===== src/rtl/seq_chunk_subtractor_if.sv =====
// Operand/result bundle for seq_chunk_subtractor.
// Valid/ready rule on both sides: a transfer happens on a rising clk edge where
// valid and ready are both high; the producer holds its payload stable and keeps
// valid high until that edge, and valid never waits on ready.
interface seq_chunk_subtractor_if #(
  parameter int WIDTH = 8
);
  logic             in_valid;
  logic             in_ready;
  logic [WIDTH-1:0] A;
  logic [WIDTH-1:0] B;
  logic             out_valid;
  logic             out_ready;
  logic [WIDTH-1:0] DIFF;
  logic             borrow;
  logic             zero;
  logic             ovf;

  modport master (
    output in_valid, A, B, out_ready,
    input  in_ready, out_valid, DIFF, borrow, zero, ovf
  );

  modport slave (
    input  in_valid, A, B, out_ready,
    output in_ready, out_valid, DIFF, borrow, zero, ovf
  );
endinterface


===== src/rtl/seq_chunk_subtractor.sv =====
// Multi-cycle A - B (A + ~B + 1), CHUNK bits per clock, carry registered between chunks.
// Optional signed overflow flag: define SEQ_CHUNK_SUBTRACTOR_SIGNED_OVF_EN.
module seq_chunk_subtractor #(
  parameter int WIDTH = 8,
  parameter int CHUNK = 2
) (
  input  logic                 clk,
  input  logic                 rst,
  seq_chunk_subtractor_if.slave bus,
  output logic [1:0]           state_dbg
);
  localparam int NUM_CHUNKS = WIDTH / CHUNK;
  localparam int IDX_W      = (NUM_CHUNKS > 1) ? $clog2(NUM_CHUNKS) : 1;

  localparam logic [1:0] S_IDLE = 2'd0;
  localparam logic [1:0] S_BUSY = 2'd1;
  localparam logic [1:0] S_DONE = 2'd2;

  generate
    if (CHUNK < 1 || (WIDTH % CHUNK) != 0) begin : g_bad_chunk
      $error("seq_chunk_subtractor: WIDTH must be a multiple of CHUNK");
    end
  endgenerate

  logic [1:0]       state_q;
  logic [WIDTH-1:0] a_q;
  logic [WIDTH-1:0] nb_q;
  logic [WIDTH-1:0] shadow_q;
  logic [WIDTH-1:0] diff_q;
  logic             carry_q;
  logic [IDX_W-1:0] idx_q;
  logic             borrow_q;
  logic             zero_q;

  logic [CHUNK-1:0] a_chunk;
  logic [CHUNK-1:0] nb_chunk;
  logic [CHUNK:0]   sum;
  logic [WIDTH-1:0] shadow_next;
  logic             last_chunk;

  always_comb begin
    a_chunk     = a_q[idx_q*CHUNK +: CHUNK];
    nb_chunk    = nb_q[idx_q*CHUNK +: CHUNK];
    sum         = {1'b0, a_chunk} + {1'b0, nb_chunk} + {{CHUNK{1'b0}}, carry_q};
    shadow_next = shadow_q;
    shadow_next[idx_q*CHUNK +: CHUNK] = sum[CHUNK-1:0];
    last_chunk  = (idx_q == IDX_W'(NUM_CHUNKS - 1));
  end

`ifdef SEQ_CHUNK_SUBTRACTOR_SIGNED_OVF_EN
  // Carry into the chunk MSB recovered from its sum bit: s = a ^ b ^ cin.
  logic cin_msb;
  logic ovf_q;

  always_comb begin
    cin_msb = a_chunk[CHUNK-1] ^ nb_chunk[CHUNK-1] ^ sum[CHUNK-1];
  end

  always_ff @(posedge clk or posedge rst) begin
    if (rst) begin
      ovf_q <= 1'b0;
    end else if (state_q == S_BUSY && last_chunk) begin
      ovf_q <= cin_msb ^ sum[CHUNK];
    end
  end

  assign bus.ovf = ovf_q;
`else
  assign bus.ovf = 1'b0;
`endif

  always_ff @(posedge clk or posedge rst) begin
    if (rst) begin
      state_q  <= S_IDLE;
      a_q      <= '0;
      nb_q     <= '0;
      shadow_q <= '0;
      diff_q   <= '0;
      carry_q  <= 1'b0;
      idx_q    <= '0;
      borrow_q <= 1'b0;
      zero_q   <= 1'b0;
    end else begin
      case (state_q)
        S_IDLE: begin
          if (bus.in_valid) begin
            a_q      <= bus.A;
            nb_q     <= ~bus.B;
            carry_q  <= 1'b1;
            idx_q    <= '0;
            shadow_q <= '0;
            state_q  <= S_BUSY;
          end
        end
        S_BUSY: begin
          // Result registers move only here, so the visible outputs stay frozen through BUSY.
          shadow_q <= shadow_next;
          carry_q  <= sum[CHUNK];
          if (last_chunk) begin
            idx_q    <= '0;
            diff_q   <= shadow_next;
            borrow_q <= ~sum[CHUNK];
            zero_q   <= (shadow_next == '0);
            state_q  <= S_DONE;
          end else begin
            idx_q <= idx_q + IDX_W'(1);
          end
        end
        S_DONE: begin
          if (bus.out_ready) begin
            state_q <= S_IDLE;
          end
        end
        default: state_q <= S_IDLE;
      endcase
    end
  end

  assign bus.in_ready  = (state_q == S_IDLE);
  assign bus.out_valid = (state_q == S_DONE);
  assign bus.DIFF      = diff_q;
  assign bus.borrow    = borrow_q;
  assign bus.zero      = zero_q;
  assign state_dbg     = state_q;
endmodule


===== src/flat_wrapper.sv =====
// flat-port wrapper written by rule: the top's interface ports become plain ports
module seq_chunk_subtractor_flat 
#(
  parameter int WIDTH = 8,
  parameter int CHUNK = 2
)
  (clk, rst, state_dbg, bus_in_valid, bus_A, bus_B, bus_out_ready, bus_in_ready, bus_out_valid, bus_DIFF, bus_borrow, bus_zero, bus_ovf);
  seq_chunk_subtractor_if #(.WIDTH(WIDTH)) bus_i ();
  input  logic clk;
  input  logic rst;
  output logic [1:0] state_dbg;
  input wire logic [$bits(bus_i.in_valid)-1:0] bus_in_valid;
  input wire logic [$bits(bus_i.A)-1:0] bus_A;
  input wire logic [$bits(bus_i.B)-1:0] bus_B;
  input wire logic [$bits(bus_i.out_ready)-1:0] bus_out_ready;
  output wire logic [$bits(bus_i.in_ready)-1:0] bus_in_ready;
  output wire logic [$bits(bus_i.out_valid)-1:0] bus_out_valid;
  output wire logic [$bits(bus_i.DIFF)-1:0] bus_DIFF;
  output wire logic [$bits(bus_i.borrow)-1:0] bus_borrow;
  output wire logic [$bits(bus_i.zero)-1:0] bus_zero;
  output wire logic [$bits(bus_i.ovf)-1:0] bus_ovf;
  assign bus_i.in_valid = bus_in_valid;
  assign bus_i.A = bus_A;
  assign bus_i.B = bus_B;
  assign bus_i.out_ready = bus_out_ready;
  assign bus_in_ready = bus_i.in_ready;
  assign bus_out_valid = bus_i.out_valid;
  assign bus_DIFF = bus_i.DIFF;
  assign bus_borrow = bus_i.borrow;
  assign bus_zero = bus_i.zero;
  assign bus_ovf = bus_i.ovf;
  seq_chunk_subtractor #(.WIDTH(WIDTH), .CHUNK(CHUNK)) u_core (.clk(clk), .rst(rst), .bus(bus_i), .state_dbg(state_dbg));
endmodule

===== config.mk =====
export PLATFORM = ihp-sg13g2
export DESIGN_NAME = seq_chunk_subtractor_flat
export DESIGN_NICKNAME = d
export VERILOG_FILES = /design/src/rtl/seq_chunk_subtractor_if.sv /design/src/rtl/seq_chunk_subtractor.sv /design/src/flat_wrapper.sv
export SDC_FILE = /design/constraint.sdc
export NUM_CORES = 1
export LEC_CHECK = 0
export BUFFER_PORTS_ARGS = -buffer_cell sg13g2_buf_1
export CAP_MARGIN = 25
export CORE_AREA = 25 25 123 126
export CTS_CLUSTER_DIAMETER = 50
export DETAILED_ROUTE_END_ITERATION = 8
export DIE_AREA = 0 0 148 151
export PLACE_DENSITY = 0.52
export REMOVE_ABC_BUFFERS = 1
export SYNTH_ARGS = -nofsm -noshare
export SYNTH_HDL_FRONTEND = slang
export SYNTH_SLANG_ARGS = --single-unit

===== constraint.sdc =====
create_clock -name clk -period 3.9 [get_ports clk]
set_input_delay 0.78 -clock clk [delete_from_list [all_inputs] [get_ports clk]]
set_output_delay 0.78 -clock clk [all_outputs]
set_load 0.02 [all_outputs]

===== ihp-sg13g2_excerpts/config.mk =====
# Excerpt of ihp-sg13g2/config.mk
# The design's config.mk overrides what is set with ?=.
export DONT_USE_CELLS += \
sg13g2_lgcp_1 \
sg13g2_sighold \
sg13g2_slgcp_1 \
sg13g2_dfrbp_2
export CORE_MARGIN ?= 17.5
export PLACE_DENSITY ?= 0.65
export MIN_ROUTING_LAYER    ?= Metal2
export MAX_ROUTING_LAYER    ?= Metal5

===== ihp-sg13g2_excerpts/tech.lef =====
# Excerpt of ihp-sg13g2/lef/sg13g2_tech.lef
LAYER Metal2
  TYPE ROUTING ;
  DIRECTION VERTICAL ;
  PITCH 0.48 ;
  WIDTH 0.20 ;
END Metal2
LAYER Metal3
  TYPE ROUTING ;
  DIRECTION HORIZONTAL ;
  PITCH 0.42 ;
  WIDTH 0.20 ;
END Metal3
LAYER Metal4
  TYPE ROUTING ;
  DIRECTION VERTICAL ;
  PITCH 0.48 ;
  WIDTH 0.20 ;
END Metal4
LAYER Metal5
  TYPE ROUTING ;
  DIRECTION HORIZONTAL ;
  PITCH 0.42 ;
  WIDTH 0.20 ;
END Metal5
# Excerpt of ihp-sg13g2/lef/sg13g2_stdcell.lef
SITE CoreSite
  CLASS CORE ;
  SIZE 0.48 BY 3.78 ;
END CoreSite

===== ihp-sg13g2_excerpts/setRC.tcl =====
# Excerpt of ihp-sg13g2/setRC.tcl
# Resistance in kohm and capacitance in pF, per um of wire. Final timing uses extracted values instead.
set_layer_rc -layer Metal2 -resistance 2.53519E-03 -capacitance 1.69121E-04
set_layer_rc -layer Metal3 -resistance 1.54329E-03 -capacitance 1.82832E-04
set_layer_rc -layer Metal4 -resistance 6.31424E-04 -capacitance 1.66454E-04
set_layer_rc -layer Metal5 -resistance 6.84051E-04 -capacitance 8.57431E-05
set_wire_rc -signal -resistance 2.07259E-03 -capacitance 1.73072E-04
set_wire_rc -clock -resistance 2.48603E-03 -capacitance 1.44812E-04

===== ihp-sg13g2_excerpts/cells.lib =====
/* Excerpt of the cell library that the flow read, with its values unchanged. It holds, for a
   selection of cell families, the type with the most total area after synthesis (run 1). It also
   covers part of the worst setup path after layout (run 1). Some of that path's arcs have their
   delay table, in full. Where several tables fit an arc's edges, the slowest sets its delay; tables
   that set no delay on this path are left out. Other cells, attributes and tables are omitted. */
/* ihp-sg13g2/lib/sg13g2_stdcell_typ_1p20V_25C.lib */
library (sg13g2_stdcell_typ_1p20V_25C) {
  delay_model : table_lookup;
  capacitive_load_unit (1,pf);
  leakage_power_unit : "1pW";
  time_unit : "1ns";
  voltage_unit : "1V";
  input_threshold_pct_fall : 50;
  input_threshold_pct_rise : 50;
  nom_temperature : 25;
  nom_voltage : 1.2;
  output_threshold_pct_fall : 50;
  output_threshold_pct_rise : 50;
  slew_lower_threshold_pct_fall : 20;
  slew_lower_threshold_pct_rise : 20;
  slew_upper_threshold_pct_fall : 80;
  slew_upper_threshold_pct_rise : 80;
  operating_conditions (sg13g2_stdcell_typ_1p20V_25C) {
    process : 1;
    temperature : 25;
    voltage : 1.2;
  }
  lu_table_template (TIMING_DELAY_7x7ds1) {
    variable_1 : input_net_transition;
    variable_2 : total_output_net_capacitance;
  }
  cell (sg13g2_a21o_1) {
    area : 12.7008;
    cell_leakage_power : 158.296;
    pin (X) {
      direction : "output";
      function : "((A1*A2)+B1)";
      timing () {
        related_pin : "B1";
        timing_sense : positive_unate;
        timing_type : combinational;
        when : "(A1 * !A2)";
        cell_rise (TIMING_DELAY_7x7ds1) {
          index_1 ("0.0186, 0.0966, 0.174, 0.3294, 0.6408, 1.263, 2.5074");
          index_2 ("0.001, 0.0234, 0.039, 0.0648, 0.108, 0.18, 0.3");
          values ( \
            "0.0528939, 0.119182, 0.162454, 0.234033, 0.353477, 0.552233, 0.883901", \
            "0.0869486, 0.154797, 0.198204, 0.269648, 0.389098, 0.588219, 0.919637", \
            "0.1082, 0.178382, 0.221807, 0.293328, 0.412742, 0.611809, 0.94361", \
            "0.137853, 0.21279, 0.256154, 0.327663, 0.447181, 0.64617, 0.977618", \
            "0.178423, 0.263195, 0.306937, 0.377996, 0.497731, 0.696729, 1.02797", \
            "0.22932, 0.331993, 0.376173, 0.446838, 0.56613, 0.765371, 1.09687", \
            "0.294517, 0.42102, 0.470715, 0.5439, 0.663556, 0.86313, 1.19448" \
          );
        }
      }
    }
    pin (A1) {
      direction : "input";
      capacitance : 0.00271758;
    }
    pin (A2) {
      direction : "input";
      capacitance : 0.00280734;
    }
    pin (B1) {
      direction : "input";
      capacitance : 0.00263163;
    }
  }
  cell (sg13g2_dfrbpq_1) {
    area : 48.9888;
    cell_leakage_power : 510.516;
    pin (Q) {
      direction : "output";
      function : "IQ";
    }
    pin (CLK) {
      direction : "input";
      capacitance : 0.00276968;
    }
    pin (D) {
      direction : "input";
      capacitance : 0.00141962;
    }
    pin (RESET_B) {
      direction : "input";
      capacitance : 0.00508666;
    }
    ff (IQ,IQN) {
      clear : "RESET_B'";
      clocked_on : "CLK";
      next_state : "D";
    }
  }
  cell (sg13g2_mux2_1) {
    area : 18.144;
    cell_leakage_power : 246.339;
    pin (X) {
      direction : "output";
      function : "(!S*A0)+(S*A1)";
    }
    pin (A0) {
      direction : "input";
      capacitance : 0.00278055;
    }
    pin (A1) {
      direction : "input";
      capacitance : 0.00288461;
    }
    pin (S) {
      direction : "input";
      capacitance : 0.00505031;
    }
  }
  cell (sg13g2_mux4_1) {
    area : 38.1024;
    pin (X) {
      direction : "output";
      function : "(A0*(!S0*!S1))+(A1*(S0*!S1))+(A2*(!S0*S1))+(A3*(S0*S1))";
      timing () {
        related_pin : "S0";
        timing_sense : negative_unate;
        timing_type : combinational;
        when : "(A2 * !A3 * S1)";
        cell_fall (TIMING_DELAY_7x7ds1) {
          index_1 ("0.0186, 0.0966, 0.174, 0.3294, 0.6408, 1.263, 2.5074");
          index_2 ("0.001, 0.0234, 0.039, 0.0648, 0.108, 0.18, 0.3");
          values ( \
            "0.194835, 0.275779, 0.316005, 0.376246, 0.473544, 0.633285, 0.898353", \
            "0.234428, 0.315231, 0.355565, 0.416041, 0.513167, 0.672991, 0.938279", \
            "0.259685, 0.3404, 0.380296, 0.440952, 0.538142, 0.697789, 0.963171", \
            "0.296848, 0.377372, 0.417106, 0.477745, 0.574825, 0.734406, 0.999884", \
            "0.352369, 0.433161, 0.472763, 0.533236, 0.630368, 0.789764, 1.05485", \
            "0.432988, 0.514317, 0.554269, 0.61458, 0.711835, 0.871289, 1.13639", \
            "0.545097, 0.628162, 0.66899, 0.729649, 0.827378, 0.987331, 1.25271" \
          );
        }
      }
    }
    pin (A0) {
      direction : "input";
      capacitance : 0.0027824;
    }
    pin (A1) {
      direction : "input";
      capacitance : 0.00275974;
    }
    pin (A2) {
      direction : "input";
      capacitance : 0.00278105;
    }
    pin (A3) {
      direction : "input";
      capacitance : 0.00284281;
    }
    pin (S0) {
      direction : "input";
      capacitance : 0.00824878;
    }
    pin (S1) {
      direction : "input";
      capacitance : 0.00501805;
    }
  }
  cell (sg13g2_nand2_1) {
    area : 7.2576;
    cell_leakage_power : 81.2456;
    pin (Y) {
      direction : "output";
      function : "!(A*B)";
    }
    pin (A) {
      direction : "input";
      capacitance : 0.00288593;
    }
    pin (B) {
      direction : "input";
      capacitance : 0.00297812;
    }
  }
  cell (sg13g2_o21ai_1) {
    area : 9.072;
    cell_leakage_power : 126.64;
    pin (Y) {
      direction : "output";
      function : "!((A1+A2)*B1)";
      timing () {
        related_pin : "A1";
        timing_sense : negative_unate;
        timing_type : combinational;
        cell_fall (TIMING_DELAY_7x7ds1) {
          index_1 ("0.0186, 0.0966, 0.174, 0.3294, 0.6408, 1.263, 2.5074");
          index_2 ("0.001, 0.0234, 0.039, 0.0648, 0.108, 0.18, 0.3");
          values ( \
            "0.0463427, 0.141384, 0.206096, 0.312835, 0.491527, 0.788969, 1.28459", \
            "0.0732122, 0.176555, 0.241735, 0.348663, 0.527427, 0.824863, 1.32033", \
            "0.089886, 0.206298, 0.274053, 0.382101, 0.560917, 0.858647, 1.35448", \
            "0.11147, 0.254549, 0.329951, 0.444608, 0.626838, 0.925009, 1.42063", \
            "0.137592, 0.328458, 0.419869, 0.550991, 0.749079, 1.05726, 1.55546", \
            "0.166737, 0.433131, 0.552685, 0.716619, 0.949946, 1.29328, 1.81636", \
            "0.199399, 0.565233, 0.732938, 0.954609, 1.25187, 1.66783, 2.264" \
          );
        }
      }
    }
    pin (A1) {
      direction : "input";
      capacitance : 0.00337155;
    }
    pin (A2) {
      direction : "input";
      capacitance : 0.0033406;
    }
    pin (B1) {
      direction : "input";
      capacitance : 0.00320963;
    }
  }
}

# The excerpt's cells in the synthesized netlist (run 1)
synth_cell_usage:
  columns: ["cell", "n", "area_um2"]
  rows:
  - ["dfrbpq_1", 39, 1910.6]
  - ["mux2_1", 16, 290.3]
  - ["o21ai_1", 20, 181.4]
  - ["nand2_1", 23, 166.9]
  - ["mux4_1", 4, 152.4]
  - ["a21o_1", 10, 127.0]
  - ["other types (17)", 48, 460.8]
  - ["all cells", 160, 3289.4]

# Slew, load and delay along the final worst setup path (run 1)
# Loads are pin plus wire capacitance. Wire resistance can move a delay away from a plain table lookup.
layout_path_start:
  kind: "flip-flop to flip-flop"
  launch_clock_arrival_ns: 0.2240
layout_path_arcs:
  columns: ["cell", "pins", "edge_in_out", "input_wire_delay_ns", "input_slew_ns", "output_load_pF", "arc_delay_ns"]
  rows:
  - ["dfrbpq_1", "CLK -> Q", "rise -> rise", 0.0000, 0.0395, 0.0696, 0.3594]
  - ["mux4_1", "S0 -> X", "rise -> fall", 0.0012, 0.2852, 0.0166, 0.3422]
  - ["xnor2_1", "A -> Y", "fall -> fall", 0.0002, 0.0851, 0.0060, 0.1232]
  - ["xnor2_1", "B -> Y", "fall -> rise", 0.0001, 0.0589, 0.0214, 0.1867]
  - ["a21oi_1", "A2 -> Y", "rise -> fall", 0.0003, 0.2029, 0.0046, 0.1160]
  - ["a221oi_1", "A1 -> Y", "fall -> rise", 0.0001, 0.0674, 0.0038, 0.1498]
  - ["a21o_1", "B1 -> X", "rise -> rise", 0.0000, 0.1162, 0.0042, 0.1022]
  - ["o21ai_1", "A1 -> Y", "rise -> fall", 0.0000, 0.0330, 0.0020, 0.0554]
layout_capture:
  arrival_time_ns: 1.6609
  required_ns: 4.0116
  slack_ns: 2.3507

==> summary.txt, run 1 <==
Critical path
  – Worst EP arrival: 1660 ps
  – Startpoint types: flop
  – Critical path capture point type: flop
  – Worst Path Required: 4010 ps
  – Crit-path slowest cell: dfrbpq_1
  – Worst Path Max Fanout: 8
  – Cell Chain, Critical Path: mux4_1, xnor2_1, xnor2_1, a21oi_1, a221oi_1, a21o_1, o21ai_1
  – Delay of the slowest cell on the worst path: 360 ps
  – WS Path Type: flop to flop
  – Most used cell, CP: xnor2_1

Clock tree
  – Post-CTS setup-driven buffer insertion count: 0
  – Clock Sinks: 39
  – CTS tree: built
  – Cts repair resizes: 0
  – Clock buffer depth: 2
  – Clk slew on worst S/H paths: 40 ps
  – CTS Buf Count: 9
  – Hold_buf cts: 0
  – Clk root buf: buf_4
  – H-tree level count: 3
  – Skew-Pair Late Insertion Delay: 230 ps

Placed design
  – Number of port buffers: 33
  – DP Wirelength: 4540 um
  – Dpl ws: 2260 ps
  – Routability Congestion: between 0.5 and 0.6

STA
  – Period minus WS final: 1550 ps
  – Final period util: 39.7%
  – Pins Over Slew Limit: 0
  – Clock skew: 6.68 ps
  – Final WS setup: roughly 2400 ps
  – Sum Neg Setup Slack: 0 ps
  – RSZ-0062 raised after global routing: no
  – Slew HR: about 84%
  – Hold Slack: ~290 ps
  – Final Hold Vio Count: 0
  – Max-fanout violation count: 0
  – Final setup viols: 0
  – Fmax: 0.645 GHz
  – Worst-margin pin slew: a little under 400 ps

Global routing
  – First-pass GRT wire length: 8920 um
  – Vias in the first global route: around 1400
  – Largest net degree at the start of global routing: 9
  – Grt ovf: 0
  – Initial antenna violation count: 0
  – GR Util All Layers: 3.76%

Logic synthesis
  – Top post-synthesis cells by count: dfrbpq_1, nand2_1, o21ai_1
  – Top-count cell post-synth: dfrbpq_1
  – Most used flip-flop cell after synthesis: dfrbpq_1
  – FF+latch count, synth: 39
  – Yosys top cell area share: between 50% and 60%
  – Register area share after synthesis: 58.1%
  – Top cells by area, synth: dfrbpq_1, mux2_1, o21ai_1
  – Post-synthesis cell type count: 23
  – Area leader, netlist: dfrbpq_1
  – Syn. warnings: 1
  – Syn Area/Cell: 20.6 um^2
  – Cell Area, Synth: 3290 um^2
  – Cells after Synth: 160

Status
  – Outcome: finished clean

Die
  – Die height: 151 um
  – Row count: 26
  – Initial core utilization: about a third
  – I/O pin count: 35
  – N_taps: 0
  – Total die area: approximately 22000 um^2
  – Die width: 148 um
  – Core ar.: 9580 um^2

Routing
  – Vias: 1274
  – Via density: 6.15
  – Final wirelength: around 5600 um
  – DRC: 0
  – Initial DRC Count: 47
  – 1st-pass router iterations: 4
  – Routed len/inst: 27.2 um
  – Final ANT Viol Nets: 0

Cells and area
  – Antenna diode count: 0
  – Layout cell share with drive strength beyond 1: 4.83%
  – P&R area growth vs syn: 11.0%
  – Final net count: between 200 and 250
  – Final Util: roughly two fifths

Power
  – Leakage: approximately 380 nW
  – VDD IR max: approximately 3400 uV
  – Power per cell area: 445 nW/um^2

Flow run
  – Maxcap violations: 0

Hold path
  – Hold Path Class: flop to flop
## worst paths after layout
check	start	endpoint	slack, ps	cells past startpoint
hold reg to reg	u_core.nb_q[7]$_DFFE_PP0P_	u_core.nb_q[7]$_DFFE_PP0P_	290	2
min in group asynchronous	rst	u_core.nb_q[4]$_DFFE_PP0P_	850	2
hold / removal	u_core.nb_q[7]$_DFFE_PP0P_	u_core.nb_q[7]$_DFFE_PP0P_	290	2
max in group asynchronous	rst	u_core.shadow_q[2]$_DFFE_PP0P_	2520	4
setup / recovery	u_core.idx_q[0]$_DFFE_PP0P_	u_core.bus.zero$_DFFE_PP0P_	2350	7
setup reg to reg	u_core.idx_q[0]$_DFFE_PP0P_	u_core.bus.zero$_DFFE_PP0P_	2350	7
## logic make-up (layout without fill, tap and decap cells)
logic type | Yosys count | after routing | synth area share, %
other | 1 | 1 | 0.221
AO/OA/AOI/OAI | 37 | 37 | 11.6
XOR/XNOR | 5 | 5 | 2.21
flip-flops | 39 | 39 | 58.1
AND/OR/NAND/NOR | 45 | 45 | 10.6
buffers and inverters | 13 | 60 | 3.81
multiplexers | 20 | 20 | 13.5
## power by group
part	internal, mW	switching [mW]
combinational	0.276	0.314
sequential	0.785	0.0785
clock	0.0852	0.0862
## state kept, by name, summed over array words and instances (netlist names)
signal and count:
u_core.carry_q 1, u_core.idx_q 2, u_core.nb_q 8, u_core.state_dbg 2
u_core.bus.borrow 1, u_core.bus.zero 1, u_core.shadow_q 8, u_core.bus.DIFF 8
u_core.a_q 8
## through the flow
stage / total power [mW] / cells / instance area (um^2)
floorplan: 1.31 / 153 / 3200
global placement: 1.46 / 197 / 3520
detailed placement: 1.46 / 197 / 3520
CTS: 1.64 / 207 / 3650
global route: 1.73 / 207 / 3650
finish: 1.63 / 207 / 3650
## cells in the final DEF (no fill, tap or decap), drive strengths merged
cell type  synthesis  routed
a22oi              2       2
dfrbpq            39      39
nor4               1       1
mux2              16      16
nor2b              3       3
buf                7      53
tielo              1       1
or2                3       3
a221oi             1       1
a21o              10      10
nand2             23      23
nor2              11      11
nor3               2       2
nand2b             2       2
inv                6       7
a21oi              4       4
mux4               4       4
xor2               1       1
o21ai             20      20
xnor2              4       4
## layer usage
layer,wire [um],track usage [%],up-vias
Metal1,-,-,681
Metal2,2980,9.40,572
Metal3,2540,6.05,21
Metal4,110,0,0
Metal5,0,0,-
## final cells by class
class | instances | area [um^2]
sequential | 39 | 1910
inverter | 6 | 32.7
fill | 616 | 5920
clock buffer | 9 | 131
timing repair buffer | 44 | 319
clock inverter | 1 | 5.44
multi-input combinational | 107 | 1250
tie | 1 | 7.26
## worst max-delay path: cells and delay by family (launching register included)
kind	cells	cell delay (ps)
xor+xnor	2	310
flops	1	360
compound gates	4	430
mux	1	340
(Power assumes the default switching activity.)
==> run 2: changes to the inputs <==
Settings changed: PLACE_DENSITY 0.52 to 0.54.
Clock period 3.9 ns to 1.25 ns, I/O delays scaled along.
==> summary.txt, run 2 (synthesis results as in run 1) <==
Routing
  – Vias: 1306
  – Initial DRC Count: 39
  – 1st-pass router iterations: 4
  – Final wirelength: 5660 um
  – Routed len/inst: approximately 24 um
  – Metal2 Wirelength: 3060 um
  – Metal4 wire length: 91 um
  – Metal3 wire length: about 2500 um
  – Final ANT Viol Nets: 0
  – Via density: 5.63
  – DRC: 0

STA
  – Final Hold Vio Count: 0
  – Clock skew: 4.58 ps
  – Hold Slack: 162 ps
  – Period minus WS final: 1270 ps
  – Final WS setup: -18.2 ps
  – Final period util: 101%
  – Final setup viols: 1
  – RSZ-0062 raised after global routing: yes
  – Pins Over Slew Limit: 0
  – Sum Neg Setup Slack: -18.2 ps
  – Fmax: approximately 0.79 GHz
  – Worst-margin pin slew: 353 ps
  – Max-fanout violation count: 0
  – Slew HR: 85.9%

Hold path
  – Depth of the worst hold-timing path: 2
  – Hold_sp: bus_B[0]
  – Hold Path Class: input port to flop

Die
  – N_taps: 0
  – Die height: around 150 um
  – Core ar.: between 9000 and 10000 um^2
  – Initial core utilization: 34.4%
  – Total die area: 22300 um^2
  – Die width: ~150 um
  – I/O pin count: 35
  – Row count: 26

Power
  – Clk pwr share: 9.7%
  – Net Sw Frac: 29.3%
  – P_int: just under 4 mW
  – Leakage: 374 nW
  – P_sw: 1.60 mW
  – Power per cell area: 1400 nW/um^2
  – Power share of the sequential group: approximately half
  – VDD IR max: 8280 uV
  – Comb pwr share: 41.5%
  – Total power: 5.46 mW

Cells and area
  – Final Util: 40.8%
  – Commonest non-fill, non-tap cells in the layout: buf_1, dfrbpq_1, nand2_1, o21ai_1, mux2_1
  – Finished Layout Cells: 232
  – Final net count: 253
  – P&R area growth vs syn: 18.8%
  – Commonest non-fill, non-tap cell in the layout: buf_1
  – Register area: about 1900 um^2
  – Layout cell share with drive strength beyond 1: around a tenth
  – Final instance area: 3910 um^2
  – Fill cells: just under 600
  – Multi-input logic area: 1260 um^2
  – Antenna diode count: 0

Global routing
  – Grt ovf: 0
  – GR Util All Layers: 3.72%
  – Largest net degree at the start of global routing: 9
  – Vias in the first global route: 1422
  – First-pass GRT wire length: 8830 um
  – Initial antenna violation count: 0

Placed design
  – Cells after DPL: 220
  – Placed cell areas: 3720 um^2
  – DP Wirelength: between 4000 and 5000 um
  – Dpl ws: -75.1 ps
  – Number of port buffers: 33
  – Routability Congestion: approximately 0.49

Critical path
  – Delay of the slowest cell on the worst path: around 260 ps
  – R2R Path Start: u_core.idx_q[0]$_DFFE_PP0P_
  – Worst Path Max Fanout: 4
  – Reg2Reg Depth: 7
  – Worst path depth: 7
  – WS Path Type: flop to flop
  – Crit path max-delay family: compound AO/OA/AOI/OAI gates
  – Startpoint types: flop
  – CP bufs+invs: 0
  – Critical path capture point type: flop
  – Cell Chain, Critical Path: mux4_1, xnor2_1, xnor2_1, a21oi_1, a221oi_1, a21o_1, o21ai_1
  – Worst Path Required: 1360 ps
  – Most used cell, CP: xnor2_1
  – Crit path launch: u_core.idx_q[0]$_DFFE_PP0P_
  – Crit-path slowest cell: mux4_1
  – Worst EP arrival: about 1400 ps

Clock tree
  – Clock Sinks: 39
  – Clk root buf: buf_4
  – Clock buffer depth: 2
  – Clk slew on worst S/H paths: 40 ps
  – CTS Buf Count: 9
  – Skew-Pair Late Insertion Delay: 230 ps
  – CTS tree: built
  – H-tree level count: 3

Status
  – Failing checks: setup timing
  – Outcome: finished with violations

Flow run
  – Maxcap violations: 0
-- run 2: area by class of cell --
cell class | count | share of cell area [%]
multi-input cells | 107 | 32.4
flip-flops and latches | 39 | 49.0
tie cells | 1 | 0.186
clock inverters | 1 | 0.139
clock buffers | 9 | 3.34
inverters | 6 | 0.836
repair buffers | 69 | 14.2
-- run 2: per-layer routing --
metal   up-vias  GRT usage (%)  share of wire (%)
Metal3       14           5.91                 44
Metal2      562           9.43                 54
Metal1      730              -                  -
Metal4        0              0                1.6
Metal5        -              0                  0
-- run 2: path summary, 6_finish.rpt --
| path | slack [ps] | end |
|---|---|---|
| min in group asynchronous | 320 | u_core.a_q[3]$_DFFE_PP0P_ |
| hold reg to reg | 290 | u_core.nb_q[2]$_DFFE_PP0P_ |
| max in group asynchronous | 640 | u_core.idx_q[1]$_DFFE_PP0P_ |
| setup / recovery | -20 | u_core.bus.zero$_DFFE_PP0P_ |
| setup reg to reg | -20 | u_core.bus.zero$_DFFE_PP0P_ |
| hold / removal | 160 | u_core.nb_q[0]$_DFFE_PP0P_ |
-- run 2: power groups by stage --
stage / clock network [mW] / logic [mW] / registers (mW)
floorplan: 0 / 1.33 / 2.75
global placement: 0 / 2.09 / 2.70
detailed placement: 0 / 2.10 / 2.69
CTS: 0.550 / 2.16 / 2.68
global route: 0.596 / 2.50 / 2.73
finish: 0.527 / 2.26 / 2.67
-- run 2: what timing repair did --
action | 4_1_cts | 5_1_grt
endpoints found under the setup margin | 7 | 13
hold buffers | 0 | 0
endpoints found under the hold margin | 0 | 0
pin swaps | 2 | 9
gates resized for setup | 2 | 8
setup buffers | 1 | 2
==> run 3: changes to the inputs <==
Settings changed: PLACE_DENSITY 0.54 to 0.64.
==> summary.txt, run 3 (synthesis results as in run 1) <==
Status
  – Outcome: finished with violations
  – Failing checks: setup timing

Critical path
  – Crit path max-delay family: compound AO/OA/AOI/OAI gates
  – Worst Path Required: 1360 ps
  – Startpoint types: flop
  – Crit-path slowest cell: mux4_1
  – Most used cell, CP: xnor2_1
  – Worst EP arrival: 1400 ps
  – CP bufs+invs: 0
  – R2r setup slk: -40 ps
  – Worst Path Max Fanout: 5
  – Cell Chain, Critical Path: mux4_1, xnor2_1, xnor2_1, a21oi_1, a221oi_1, a21o_1, o21ai_1
  – Critical path capture point type: flop
  – Delay of the slowest cell on the worst path: 250 ps
  – WS Path Type: flop to flop

STA
  – Fmax: slightly below 0.8 GHz
  – Slew HR: 91.3%
  – Final period util: 103%
  – Period minus WS final: roughly 1300 ps
  – Sum Neg Setup Slack: -37.5 ps
  – RSZ-0062 raised after global routing: yes
  – Max-fanout violation count: 0
  – Pins Over Slew Limit: 0
  – Clock skew: ~7 ps
  – Final Hold Vio Count: 0
  – Final WS setup: -37.5 ps
  – Final setup viols: 1
  – Worst-margin pin slew: about 220 ps

Power
  – Power per cell area: 1380 nW/um^2
  – Leakage: 376 nW
  – VDD IR max: 9490 uV

Clock tree
  – Clock Sinks: 39
  – CTS Buf Count: 9
  – CTS tree: built
  – Skew-Pair Late Insertion Delay: 230 ps
  – Clk slew on worst S/H paths: roughly 40 ps
  – H-tree level count: 3
  – Clk root buf: buf_4
  – Clock buffer depth: 2

Flow run
  – Maxcap violations: 0

Placed design
  – Number of port buffers: 33
  – DP Wirelength: around 4400 um
  – Routability Congestion: 0.489
  – Placed cell areas: 3670 um^2

Global routing
  – First-pass GRT wire length: between 8000 and 9000 um
  – Initial antenna violation count: 0
  – Vias in the first global route: 1390
  – GR Util All Layers: approximately 3.6%
  – Largest net degree at the start of global routing: 9
  – Grt ovf: 0

Routing
  – 1st-pass router iterations: 4
  – Initial DRC Count: 43
  – Routed len/inst: 24.2 um
  – Final ANT Viol Nets: 0
  – DRC: 0
  – Metal4 wire length: 76 um
  – Via density: approximately 5.6
  – Final wirelength: 5500 um
  – Metal3 wire length: 2540 um
  – Vias: 1275
  – Metal2 Wirelength: between 2000 and 3000 um

Cells and area
  – Final net count: 248
  – Commonest non-fill, non-tap cell in the layout: buf_1
  – Antenna diode count: 0
  – Final instance area: approximately 3800 um^2
  – P&R area growth vs syn: 16.4%
  – Layout cell share with drive strength beyond 1: under 10%
  – Commonest non-fill, non-tap cells in the layout: buf_1, dfrbpq_1, nand2_1, o21ai_1, mux2_1

Die
  – Core ar.: between 9000 and 10000 um^2
  – Row count: 26
  – I/O pin count: 35
  – N_taps: 0
  – Initial core utilization: 34.4%
  – Die height: 151 um
  – Total die area: 22300 um^2
  – Die width: 148 um

Hold path
  – Hold Path Class: input port to flop
## run 3: routing by layer
layer | vias to the layer above | GRT usage, % | part of all wire, %
Metal5 | - | 0 | 0
Metal4 | 0 | 0 | 1.4
Metal3 | 14 | 5.97 | 46
Metal2 | 536 | 8.90 | 52
Metal1 | 725 | - | -
## run 3: timing repair
item,CTS,global route
hold buffers,0,0
pin swaps,2,4
endpoints found under the setup margin,7,12
resized for setup,3,1
setup buffers,1,0
## run 3: layout make-up
type                       count  area (um^2)
tie                            1         7.26
sequential                    39         1910
clock buffer                   9          131
fill                         602         5750
clock inverter                 1         5.44
multi-input combinational    107         1250
inverter                       6         32.7
timing repair buffer          64          488
## run 3: final timing paths
path	cells past startpoint	from	end
max	7	u_core.idx_q[0]$_DFFE_PP0P_	u_core.bus.zero$_DFFE_PP0P_
min reg2reg	2	u_core.nb_q[0]$_DFFE_PP0P_	u_core.nb_q[0]$_DFFE_PP0P_
max in group asynchronous	4	rst	u_core.bus.DIFF[4]$_DFFE_PP0P_
min in group asynchronous	2	rst	u_core.a_q[3]$_DFFE_PP0P_
max reg2reg	7	u_core.idx_q[0]$_DFFE_PP0P_	u_core.bus.zero$_DFFE_PP0P_
min	2	bus_B[0]	u_core.nb_q[0]$_DFFE_PP0P_
## run 3: report_power, final
group / total (mW) / switching, mW / internal [mW]
logic: 2.09 / 1.06 / 1.03
clock network: 0.535 / 0.269 / 0.266
registers: 2.66 / 0.211 / 2.45
## run 3: through the flow
step	setup slack, ps	std cells	power [mW]	util, %	hold WS [ps]
after floorplan	-105	153	4.08	-	262
after global placement	-52.1	216	4.71	38.3	276
after detailed placement	-86.8	216	4.73	38.3	279
after CTS	-40.3	227	5.32	40.0	144
after global routing	-104	227	5.64	40.0	138
final	-37.5	227	5.29	40.0	160
